### src/rtl/button_event_decoder.sv
// button_event_decoder
//
// Classifies debounced key actions as short press, double press or long press.
// The debounced level changes on a divided clock edge, so it is resynchronised
// to CLOCK. The resynchronised level is normalised so that 1 always means
// "pressed".
//
// Optional feature macro: BTN_AUTO_REPEAT_EN
//   defined   -> REPEATP pulses every RPT_CYC cycles while in the long-hold state
//   undefined -> no repeat timer; REPEATP tied to 0
//
// Ports
//   CLOCK    in   main clock, all logic on posedge
//   NRESET   in   asynchronous active-low reset
//   SWITCHI  in   debounced key level
//   PRESSED  out  synchronised, polarity-normalised key level (1 = pressed)
//   SHORTP   out  1-cycle pulse: single short press completed
//   DOUBLEP  out  1-cycle pulse: double press completed
//   LONGP    out  1-cycle pulse: press reached LONG_CYC
//   HOLD     out  high while in the long-hold state
//   REPEATP  out  1-cycle auto-repeat pulse while held
module button_event_decoder #(
  parameter bit          ACTIVE_LOW = 1'b1,
  parameter int unsigned CNT_W      = 26,
  parameter int unsigned LONG_CYC   = 25_000_000,
  parameter int unsigned DBL_CYC    = 12_500_000,
  parameter int unsigned RPT_CYC    = 5_000_000
) (
  input  logic CLOCK,
  input  logic NRESET,
  input  logic SWITCHI,
  output logic PRESSED,
  output logic SHORTP,
  output logic DOUBLEP,
  output logic LONGP,
  output logic HOLD,
  output logic REPEATP
);

  localparam logic [CNT_W-1:0] LongLast = CNT_W'(LONG_CYC - 1);
  localparam logic [CNT_W-1:0] DblLast  = CNT_W'(DBL_CYC - 1);

  typedef enum logic [2:0] {
    StIdle,
    StPress1,
    StGap,
    StPress2,
    StLong
  } state_e;

  state_e           state_q;
  logic             sync_q;
  logic [CNT_W-1:0] timer_q;

  // Sync chain, classification FSM and registered event outputs.
  // The sync chain resets to the normalised released level (0).
  always_ff @(posedge CLOCK or negedge NRESET) begin
    if (!NRESET) begin
      sync_q  <= 1'b0;
      PRESSED <= 1'b0;
      state_q <= StIdle;
      timer_q <= '0;
      SHORTP  <= 1'b0;
      DOUBLEP <= 1'b0;
      LONGP   <= 1'b0;
      HOLD    <= 1'b0;
    end else begin
      sync_q  <= SWITCHI ^ ACTIVE_LOW;
      PRESSED <= sync_q;

      SHORTP  <= 1'b0;
      DOUBLEP <= 1'b0;
      LONGP   <= 1'b0;

      // Saturating count; any state change below overrides with a clear.
      timer_q <= (&timer_q) ? timer_q : timer_q + 1'b1;

      unique case (state_q)
        StIdle: begin
          if (PRESSED) begin
            state_q <= StPress1;
            timer_q <= '0;
          end
        end
        StPress1: begin
          // Timeout is checked before release so a same-cycle release still
          // classifies as a long press.
          if (timer_q == LongLast) begin
            state_q <= StLong;
            timer_q <= '0;
            LONGP   <= 1'b1;
            HOLD    <= 1'b1;
          end else if (!PRESSED) begin
            state_q <= StGap;
            timer_q <= '0;
          end
        end
        StGap: begin
          // A press arriving on the timeout cycle still forms a double press.
          if (PRESSED) begin
            state_q <= StPress2;
            timer_q <= '0;
          end else if (timer_q == DblLast) begin
            state_q <= StIdle;
            timer_q <= '0;
            SHORTP  <= 1'b1;
          end
        end
        StPress2: begin
          if (!PRESSED) begin
            state_q <= StIdle;
            timer_q <= '0;
            DOUBLEP <= 1'b1;
          end
        end
        StLong: begin
          if (!PRESSED) begin
            state_q <= StIdle;
            timer_q <= '0;
            HOLD    <= 1'b0;
          end
        end
        default: begin
          state_q <= StIdle;
          timer_q <= '0;
          HOLD    <= 1'b0;
        end
      endcase
    end
  end

`ifdef BTN_AUTO_REPEAT_EN
  localparam logic [CNT_W-1:0] RptLast = CNT_W'(RPT_CYC - 1);

  logic [CNT_W-1:0] rpt_q;

  // Held at 0 outside the long-hold state, so it starts from 0 on entry and
  // a release stops the repeat on the very cycle it is seen.
  always_ff @(posedge CLOCK or negedge NRESET) begin
    if (!NRESET) begin
      rpt_q   <= '0;
      REPEATP <= 1'b0;
    end else begin
      REPEATP <= 1'b0;
      if (state_q == StLong && PRESSED) begin
        if (rpt_q == RptLast) begin
          rpt_q   <= '0;
          REPEATP <= 1'b1;
        end else begin
          rpt_q <= rpt_q + 1'b1;
        end
      end else begin
        rpt_q <= '0;
      end
    end
  end
`else
  assign REPEATP = 1'b0;

  // RPT_CYC has no effect without auto-repeat; referenced here only so the
  // parameter is not reported as unused.
  if (RPT_CYC == 0) begin : g_rpt_unused
  end
`endif

endmodule

### config.mk
export PLATFORM = asap7
export DESIGN_NAME = button_event_decoder
export DESIGN_NICKNAME = d
export VERILOG_FILES = /design/src/rtl/button_event_decoder.sv
export SDC_FILE = /design/constraint.sdc
export NUM_CORES = 1
export LEC_CHECK = 0
export BUFFER_PORTS_ARGS = -buffer_cell BUFx2_ASAP7_75t_R
export CAP_MARGIN = 20
export CORE_MARGIN = 1
export CORE_UTILIZATION = 62
export CORNER = BC
export CTS_BUF_LIST = BUFx4_ASAP7_75t_R BUFx8_ASAP7_75t_R BUFx16f_ASAP7_75t_R
export DETAILED_ROUTE_END_ITERATION = 7
export PLACE_DENSITY = 0.9
export SETUP_SLACK_MARGIN = 5.0
export SKIP_LAST_GASP = 1
export SYNTH_ARGS = -nofsm -noshare
export SYNTH_HDL_FRONTEND = slang
export SYNTH_SLANG_ARGS = --single-unit
### constraint.sdc
# times in ps, capacitances in fF
create_clock -name CLOCK -period 360 [get_ports CLOCK]
set_input_delay 36 -clock CLOCK [delete_from_list [all_inputs] [get_ports CLOCK]]
set_output_delay 36 -clock CLOCK [all_outputs]
set_load 0.5 [all_outputs]
==> flow_summary.ini, run 1 <==
[worst_setup_path]
worstPathArrival_ps = 321
worst_path_max_delay_cell = DFFASRHQNx1
worst_setup_path_end_kind = flip-flop
path_class = reg2reg
worst_r2r_endpoint = timer_q[23]$_DFF_PN0_
critical_path_required_ps = 398
worst-path-max-fanout = 15
max_stage_delay_ps = 54
crit_end = timer_q[23]$_DFF_PN0_
critical_path_cell_count = 7
buffering_stage_count_on_the_worst_path_with_inverters_included = 1
cp_top_family = simple AND/OR/NAND/NOR gates
ff2ff_path_depth = 7
r2r-start = timer_q[0]$_DFF_PN0_
reg2reg_slack_ps = 76
start_kind = flip-flop
path_cells = OR4x1, OR2x2, OR5x1, OA21x2, OR3x1, BUFx3, AND2x2
worst_setup_path_startpoint = timer_q[0]$_DFF_PN0_

[synth]
syn-cell-area_um2 = 26.70
yosys_most_used_dff = DFFASRHQNx1
yosys-top-cells-area = DFFASRHQNx1 50%, AND3x1 5.9%, OR4x1 5.4%
syn-instance-count = 183
netlist.top_cell.by_area = DFFASRHQNx1
synth_seq_area_share = 0.4970
post_synth.cell_area_avg_um2 = 0.1459
post_synthesis_sequential_element_count = 35
synth_largest_type_area_fraction = 0.4970
ys_async_rst_share = 1.000
ys_types = 23
synthesis.yosys.warnings = 1

[power_and_ir_drop]
p_clk_frac = 0.367
combPwrFrac = 0.173
seq_power_share = 0.460
static-leakage-power_nw = 13.03
power_density_mw_per_mm2 = 7743
cell_internal_pwr_mw = 0.1500
switchingPower_mw = 0.08333
peak_supply_drop_mv = 2.090
swShare = 0.3571
finalPower_mw = 0.2333

[final_layout]
area_delta_synth_final_pct = 12.89
antenna_cells = 0
final_cell_mix = 35 x DFFASRHQNx1, 35 x TIEHIx1, 23 x INVx1, 18 x AND3x1, 15 x OR3x1
nNetsFinal = 229
final_layout_size_suffix_gt1_frac = 0.1938

[timing]
timing.slew.headroom = 0.6631
achievable_frequency_mhz = 3527
rsz0062_at_grt = no
layout_worst_path_cycle_share = 0.7876
hold_violations = 0
setup_tns_ps = 0
final-max-slew-violation-count = 0
finalSetupViolations = 0
period_minus_slack_ps = 283.5
finalClockSkew_ps = 2.453
worst_pin_slew_ps = 107.8

[status]
status = complete, no violations

[grt]
global_route.usage.total = 0.07578
grt_overflow = 0
grt_max_degree = 36
vias_in_the_first_global_route = 1589
grt_pass1_wl_um = 714

[clocking]
cts_setup_buffers = 0
max-clock-path-buffers = 2
worst_skew_pair_later_pin_latency_ps = 41
cts.htree.levels = 2
clock_tree.root_cell = BUFx4
cts.repair.resized = 0
tritoncts.num_buffers = 5
clkSlewWorstSetupHoldPaths_ps = 17
tritoncts = done
clkSinkCount = 35

[route]
route.detailed.drc = 0
detailedRoute.firstIterationViolations = 26
detail_route.wirelength_um = 427
detailedRoute.firstPassIterationCount = 3
ant_nets = 0
m3WireLength_um = 226
average_routed_wire_per_standard_cell_um = 1.553
detailroute.wirelength.m4_um = 45
vias = 1809
post_drt_via_cell_ratio = 6.578
route.layer.m2.wl_um = 146

[floorplan]
std_cell_rows = 24
design.portCount = 9
dieArea_um2 = 73.29
core_area_um2 = 42.34
initial_utilization = 0.6305
dieHeight_um = 8.561
dieWidth_um = 8.561

[placement]
routabilityCongestion = 0.4907
io_buffer_count = 7
final_hpwl_dp_um = 323

[min_path]
holdCritPathClass = in2reg

[job]
maxCapViolCount = 0
-- stage by stage --
step | setup slack (ps) | util | cells | hold slack, ps | area (um^2)
floorplan | 122.3 | - | 217 | 19.10 | 28.18
global placement | 85.83 | 0.6939 | 266 | 30.97 | 29.38
detailed placement | 82.06 | 0.6939 | 266 | 31.40 | 29.38
CTS | 79.44 | 0.7118 | 275 | 7.252 | 30.14
global route | 69.73 | 0.7118 | 275 | 6.677 | 30.14
finish | 76.45 | 0.7118 | 275 | 7.837 | 30.14
-- logic make-up after synthesis --
| family | count (synthesis) | synth area share |
|---|---|---|
| AO/OA/AOI/OAI | 19 | 0.07537 |
| XOR/XNOR | 7 | 0.04205 |
| buffers and inverters | 30 | 0.06772 |
| flip-flops | 35 | 0.4970 |
| other | 2 | 0.003277 |
| AND/OR/NAND/NOR | 90 | 0.3146 |
-- timing repair --
| item | CTS | global route |
|---|---|---|
| setup endpoints to repair | 0 | 0 |
| hold endpoints to repair | 1 | 0 |
| hold buffers | 1 | 0 |
-- metal layers --
layer | track usage | part of all wire
M2 | 0.1629 | 0.34
M3 | 0.1591 | 0.53
M4 | 0.02359 | 0.11
M5 | 0.02241 | 0.021
M6 | 0 | 0
M7 | 0 | 0
-- power by group through the flow --
stage | clock [mW] | combinational [mW] | sequential [mW]
after CTS | 0.0865 | 0.0401 | 0.107
after floorplan | 0 | 0.0394 | 0.109
after global placement | 0 | 0.0394 | 0.109
final | 0.0856 | 0.0404 | 0.107
after detailed placement | 0 | 0.0397 | 0.110
after global routing | 0.0899 | 0.0428 | 0.108
-- how the worst min path moves through the flow --
stage	start	to	slack (ps)	depth (start not counted)
floorplan	NRESET	DOUBLEP$_DFF_PN0_	19	0
global placement	sync_q$_DFF_PN0_	PRESSED$_DFF_PN0_	31	1
detailed placement	sync_q$_DFF_PN0_	PRESSED$_DFF_PN0_	31	1
CTS	SWITCHI	sync_q$_DFF_PN0_	7	3
global route	SWITCHI	sync_q$_DFF_PN0_	7	3
finish	SWITCHI	sync_q$_DFF_PN0_	8	3
-- final cells by class --
type / instances / area [um^2]
Fill cell: 217 / 12.20
Multi-Input combinational cell: 116 / 11.53
Clock buffer: 5 / 0.5103
Sequential cell: 35 / 13.27
Clock inverter: 3 / 0.1750
Timing Repair Buffer: 9 / 0.6707
Tap cell: 48 / 1.400
Inverter: 23 / 1.006
Tie cell: 36 / 1.575
-- sequential cells by signal, summed over array words and instances, names as in the netlist --
register and count:
DOUBLEP 1, state_q 3, LONGP 1, timer_q 26, sync_q 1, HOLD 1
PRESSED 1, SHORTP 1
-- Yosys cell counts (4+ instances only) --
cell / instances
OR4x1: 14
OR2x2: 7
AND3x1: 18
INVx1: 23
NAND2x1: 12
OAI21x1: 8
BUFx6f: 4
OR3x1: 15
AO21x1: 6
DFFASRHQNx1: 35
OR5x1: 6
AND4x1: 5
XNOR2x2: 6
AND2x2: 9
-- worst min-delay path, delay by kind of cell --
family,cells,cell delay (ps)
buffers and inverters,3,26
Power figures use the tool's default switching activity.
==> run 2, diff against run 1 <==
--- a/config.mk
+++ b/config.mk
@@ -8,11 +8,11 @@
 export BUFFER_PORTS_ARGS = -buffer_cell BUFx2_ASAP7_75t_R
 export CAP_MARGIN = 20
 export CORE_MARGIN = 1
-export CORE_UTILIZATION = 62
+export CORE_UTILIZATION = 55
 export CORNER = BC
 export CTS_BUF_LIST = BUFx4_ASAP7_75t_R BUFx8_ASAP7_75t_R BUFx16f_ASAP7_75t_R
 export DETAILED_ROUTE_END_ITERATION = 7
-export PLACE_DENSITY = 0.9
+export PLACE_DENSITY = 0.85
 export SETUP_SLACK_MARGIN = 5.0
 export SKIP_LAST_GASP = 1
 export SYNTH_ARGS = -nofsm -noshare
==> constraint.sdc (replaced) <==
# times in ps, capacitances in fF
create_clock -name CLOCK -period 230 [get_ports CLOCK]
set_input_delay 23 -clock CLOCK [delete_from_list [all_inputs] [get_ports CLOCK]]
set_output_delay 23 -clock CLOCK [all_outputs]
set_load 0.5 [all_outputs]
==> flow_summary.ini, run 2 (same netlist as run 1, synthesis figures left out) <==
[final_layout]
final_cell_area_um2 = 35.17
finalCoreUtilization = 0.7538
layoutNonFillerInstCount = 326
multiInputGateArea_um2 = 11.82
nNetsFinal = 278
area.sequential_um2 = 13.27
regMostFlops = timer_q
final_common_cell = BUFx3
largestRegisters = timer_q: 26 flops, state_q: 3 flops
largest_register_ff_count = 26
fillCellCount = 229
final_layout_size_suffix_gt1_frac = 0.3442
area_delta_synth_final_pct = 31.73
antenna_cells = 0
final_cell_mix = 43 x BUFx3, 35 x DFFASRHQNx1, 35 x TIEHIx1, 22 x INVx1, 18 x AND3x1

[worst_setup_path]
buffering_stage_count_on_the_worst_path_with_inverters_included = 1
max_stage_delay_ps = 46
start_kind = flip-flop
worst_setup_path_end_kind = flip-flop
cp_top_family = simple AND/OR/NAND/NOR gates
worstPathArrival_ps = 264
path_class = reg2reg
worst_path_max_delay_cell = DFFASRHQNx1
worst-path-max-fanout = 4
critical_path_required_ps = 258
path_cells = BUFx3, OR4x1, OR3x1, OR4x1, OR3x1, XOR2x2, AND2x2

[route]
detailedRoute.firstPassIterationCount = 2
route.detailed.drc = 0
ant_nets = 0
post_drt_via_cell_ratio = 6.190
average_routed_wire_per_standard_cell_um = 1.512
vias = 2018
detailedRoute.firstIterationViolations = 31
detail_route.wirelength_um = 493

[timing]
achievable_frequency_mhz = 4236
finalSetupViolations = 6
hold_violations = 12
final-max-slew-violation-count = 0
timing.slew.headroom = 0.6290
period_minus_slack_ps = 236.1
hold-worst-slack_ps = -3.186
worst_pin_slew_ps = 118.7
layout_worst_path_cycle_share = 1.026
postLayoutSetupSlackWorst_ps = -6.054
finalClockSkew_ps = 3.717
rsz0062_at_grt = yes

[power_and_ir_drop]
static-leakage-power_nw = 20.61
finalPower_mw = 0.4232
power_density_mw_per_mm2 = 12040
peak_supply_drop_mv = 3.458

[floorplan]
std_cell_rows = 25
dieWidth_um = 8.966
dieHeight_um = 8.966
design.portCount = 9
initial_utilization = 0.5722
dieArea_um2 = 80.39
core_area_um2 = 46.66

[status]
status = finished, violations left
failed_checks = negative hold slack, negative setup slack

[grt]
vias_in_the_first_global_route = 1917
grt_overflow = 0
grt_pass1_wl_um = 834
grtUsagem3 = 0.1792
busiest_layer = M3
grt_use_m4 = 0.01836
global_route.usage.total = 0.08131
grt_max_degree = 36
grtUsagem2 = 0.1753

[clocking]
max-clock-path-buffers = 2
clkSlewWorstSetupHoldPaths_ps = 19
tritoncts = done
tritoncts.num_buffers = 5
clkSinkCount = 35
cts.htree.levels = 2
worst_skew_pair_later_pin_latency_ps = 42
clock_tree.root_cell = BUFx4

[min_path]
holdCritPathClass = in2async

[placement]
io_buffer_count = 7
final_hpwl_dp_um = 344.4
detailed_place.area_um2 = 32.47
routabilityCongestion = 0.4966
post-place-cells = 302

[job]
maxCapViolCount = 0
-- run 2: cell count changes in the layout (fill, tap and decap cells not counted) --
cell    delta
AND2x2     -3
AND2x4     +3
BUFx2      +1
BUFx3     +42
BUFx6f     +5
BUFx8      +1
INVx1      -1
INVx2      -2
INVx4      +1
INVx5      +1
OR3x1      -1
OR3x2      +2
-- run 2: area by class of cell --
type                            count  area share
Sequential cell                    35      0.3773
Multi-Input combinational cell    117      0.3362
Timing Repair Buffer               57      0.1464
Tie cell                           36     0.04478
Tap cell                           50     0.04146
Inverter                           23     0.02902
Clock buffer                        6     0.01949
Clock inverter                      2    0.005390
-- run 2: power by group --
part           switching, mW  internal [mW]
registers            0.00874          0.154
clock network         0.0839         0.0778
logic                 0.0530         0.0460
total                  0.146          0.278
-- run 2: metal layers --
metal  part of all wire  wire, um  vias to the layer above
M1                    -         -                      777
M2                 0.34       168                     1118
M3                 0.56       274                      113
M4                0.083        41                       10
M5                0.018         9                        0
M6                    0         0                        0
M7                    0         0                        -
-- run 2: final timing paths --
| kind | slack, ps | depth (start not counted) | end | start |
|---|---|---|---|---|
| min in group CLOCK | 5 | 4 | sync_q$_DFF_PN0_ | SWITCHI |
| max in group asynchronous | 205 | 1 | timer_q[4]$_DFF_PN0_ | NRESET |
| worst max register to register | -6 | 7 | timer_q[20]$_DFF_PN0_ | timer_q[7]$_DFF_PN0_ |
| worst min register to register | 32 | 1 | PRESSED$_DFF_PN0_ | sync_q$_DFF_PN0_ |
| worst max-delay path | -6 | 7 | timer_q[20]$_DFF_PN0_ | timer_q[7]$_DFF_PN0_ |
| worst min-delay path | -3 | 1 | timer_q[25]$_DFF_PN0_ | NRESET |
-- run 2: metrics by stage --
stage	TNS, ps	worst slack (ps)
2_1_floorplan	-76.62	-5.566
3_3_place_gp	-179.8	-11.58
3_5_place_dp	-261.1	-15.05
4_1_cts	-0.6157	-0.6157
5_1_grt	-62.27	-9.092
6_report	-12.36	-6.054
-- run 2: repair_timing --
action,CTS,global route
hold buffers,2,0
cloned,1,1
setup endpoints to repair,26,27
setup buffers,10,2
endpoints found under the hold margin,1,0
gates resized for setup,7,7
pin swaps,12,7
==> run 3, diff against run 2 <==
--- a/config.mk
+++ b/config.mk
@@ -8,11 +8,11 @@
 export BUFFER_PORTS_ARGS = -buffer_cell BUFx2_ASAP7_75t_R
 export CAP_MARGIN = 20
 export CORE_MARGIN = 1
-export CORE_UTILIZATION = 55
+export CORE_UTILIZATION = 61
 export CORNER = BC
 export CTS_BUF_LIST = BUFx4_ASAP7_75t_R BUFx8_ASAP7_75t_R BUFx16f_ASAP7_75t_R
 export DETAILED_ROUTE_END_ITERATION = 7
-export PLACE_DENSITY = 0.85
+export PLACE_DENSITY = 0.89
 export SETUP_SLACK_MARGIN = 5.0
 export SKIP_LAST_GASP = 1
 export SYNTH_ARGS = -nofsm -noshare
==> constraint.sdc (replaced) <==
# times in ps, capacitances in fF
create_clock -name CLOCK -period 221 [get_ports CLOCK]
set_input_delay 22.1 -clock CLOCK [delete_from_list [all_inputs] [get_ports CLOCK]]
set_output_delay 22.1 -clock CLOCK [all_outputs]
set_load 0.5 [all_outputs]
==> flow_summary.ini, run 3 (same netlist as run 1, synthesis figures left out) <==
[clocking]
clkSinkCount = 35
tritoncts.num_buffers = 5
cts.htree.levels = 2
clock_tree.root_cell = BUFx4
clkSlewWorstSetupHoldPaths_ps = 15
worst_skew_pair_later_pin_latency_ps = 41
tritoncts = done
max-clock-path-buffers = 2

[final_layout]
multiInputGateArea_um2 = 11.88
largestRegisters = timer_q: 26 flops, state_q: 3 flops
regMostFlops = timer_q
area.sequential_um2 = 13.27
final_common_cell = BUFx3
largest_register_ff_count = 26
nNetsFinal = 284
final_layout_size_suffix_gt1_frac = 0.3546
final_cell_mix = 49 x BUFx3, 35 x DFFASRHQNx1, 35 x TIEHIx1, 23 x INVx1, 18 x AND3x1
antenna_cells = 0
area_delta_synth_final_pct = 33.26
fillCellCount = 190

[route]
route.detailed.drc = 0
ant_nets = 0
detail_route.wirelength_um = 512
post_drt_via_cell_ratio = 6.267
average_routed_wire_per_standard_cell_um = 1.552
vias = 2068
detailedRoute.firstPassIterationCount = 2
detailedRoute.firstIterationViolations = 26

[timing]
finalSetupViolations = 26
period_minus_slack_ps = 233.7
rsz0062_at_grt = yes
achievable_frequency_mhz = 4278
hold_violations = 2
finalClockSkew_ps = 2.296
hold-worst-slack_ps = -2.750
worst_pin_slew_ps = 112.7
postLayoutSetupSlackWorst_ps = -12.74
final-max-slew-violation-count = 0
timing.slew.headroom = 0.6477
layout_worst_path_cycle_share = 1.058

[floorplan]
design.portCount = 9
dieHeight_um = 8.615
initial_utilization = 0.6253
std_cell_rows = 24
dieWidth_um = 8.615
dieArea_um2 = 74.22
core_area_um2 = 42.69

[status]
failed_checks = negative hold slack, negative setup slack
status = finished, violations left

[worst_setup_path]
critPathMostFrequentCell = OR4x1
critical_path_required_ps = 259
worstPathArrival_ps = 272
start_kind = flip-flop
cp_top_family = simple AND/OR/NAND/NOR gates
buffering_stage_count_on_the_worst_path_with_inverters_included = 1
worst_setup_path_end_kind = flip-flop
max_stage_delay_ps = 44
path_cells = OR4x1, OR4x1, OR5x1, OA21x2, OR3x2, BUFx6f, AND2x2
worst_path_max_delay_cell = DFFASRHQNx1
path_class = reg2reg
worst-path-max-fanout = 5

[grt]
grtUsagem2 = 0.1706
vias_in_the_first_global_route = 1853
grtUsagem3 = 0.1895
busiest_layer = M3
global_route.usage.total = 0.08412
grt_max_degree = 36
grt_overflow = 0
grt_pass1_wl_um = 805
grt_use_m4 = 0.02194

[power_and_ir_drop]
combPwrFrac = 0.249
finalPower_mw = 0.4295
peak_supply_drop_mv = 4.329
cell_internal_pwr_mw = 0.2883
swShare = 0.3287
power_density_mw_per_mm2 = 12070
static-leakage-power_nw = 21.35
seq_power_share = 0.394
switchingPower_mw = 0.1412
p_clk_frac = 0.357

[placement]
final_hpwl_dp_um = 354.6
routabilityCongestion = 0.4930
detailedPlace.worstSlack_ps = -19.15
io_buffer_count = 7

[min_path]
holdCritPathClass = in2async

[job]
maxCapViolCount = 0
[run 3: area by class of cell]
class	instances	share of cell area
tie	36	0.04426
timing repair buffer	63	0.1594
clock inverter	1	0.001639
sequential	35	0.3730
clock buffer	7	0.02008
multi-input combinational	117	0.3340
tap	48	0.03934
inverter	23	0.02828
[run 3: worst paths after layout]
kind / slack (ps) / cells after the start / to / start
min in group CLOCK: 6 / 4 / sync_q$_DFF_PN0_ / SWITCHI
hold / removal: -3 / 1 / timer_q[0]$_DFF_PN0_ / NRESET
setup reg to reg: -13 / 7 / timer_q[14]$_DFF_PN0_ / timer_q[20]$_DFF_PN0_
hold reg to reg: 31 / 1 / PRESSED$_DFF_PN0_ / sync_q$_DFF_PN0_
setup / recovery: -13 / 7 / timer_q[14]$_DFF_PN0_ / timer_q[20]$_DFF_PN0_
max in group asynchronous: 199 / 1 / PRESSED$_DFF_PN0_ / NRESET
[run 3: power by group through the flow]
stage	clock (mW)	combinational (mW)	sequential, mW
after floorplan	0	0.0642	0.177
after CTS	0.154	0.102	0.169
after global routing	0.161	0.110	0.170
final	0.153	0.107	0.169
after global placement	0	0.0871	0.173
after detailed placement	0	0.0880	0.173
[run 3: routing by layer]
metal / routed length, um / vias up
M5: 11 / 0
M6: 0 / 0
M1: - / 789
M3: 282 / 163
M4: 54 / 13
M7: 0 / -
M2: 163 / 1103
[run 3: timing repair]
item / 4_1_cts / 5_1_grt
cloned: 3 / 0
hold buffers: 2 / 0
hold endpoints to repair: 1 / 0
setup buffers: 3 / 5
resized for setup: 9 / 3
pin swaps: 9 / 1
endpoints found under the setup margin: 27 / 27
[run 3: through the flow]
stage	instances	setup TNS [ps]	instance area, um^2	hold WS (ps)	util
6_report	330	-234.5	35.58	-2.750	0.8333
5_1_grt	330	-291.6	35.58	1.100	0.8333
4_1_cts	325	-129.9	34.96	0.3518	0.8190
3_5_place_dp	309	-363.9	33.32	27.62	0.7804
3_3_place_gp	309	-268.2	33.32	26.85	0.7804
2_1_floorplan	217	-274.6	28.18	5.197	-
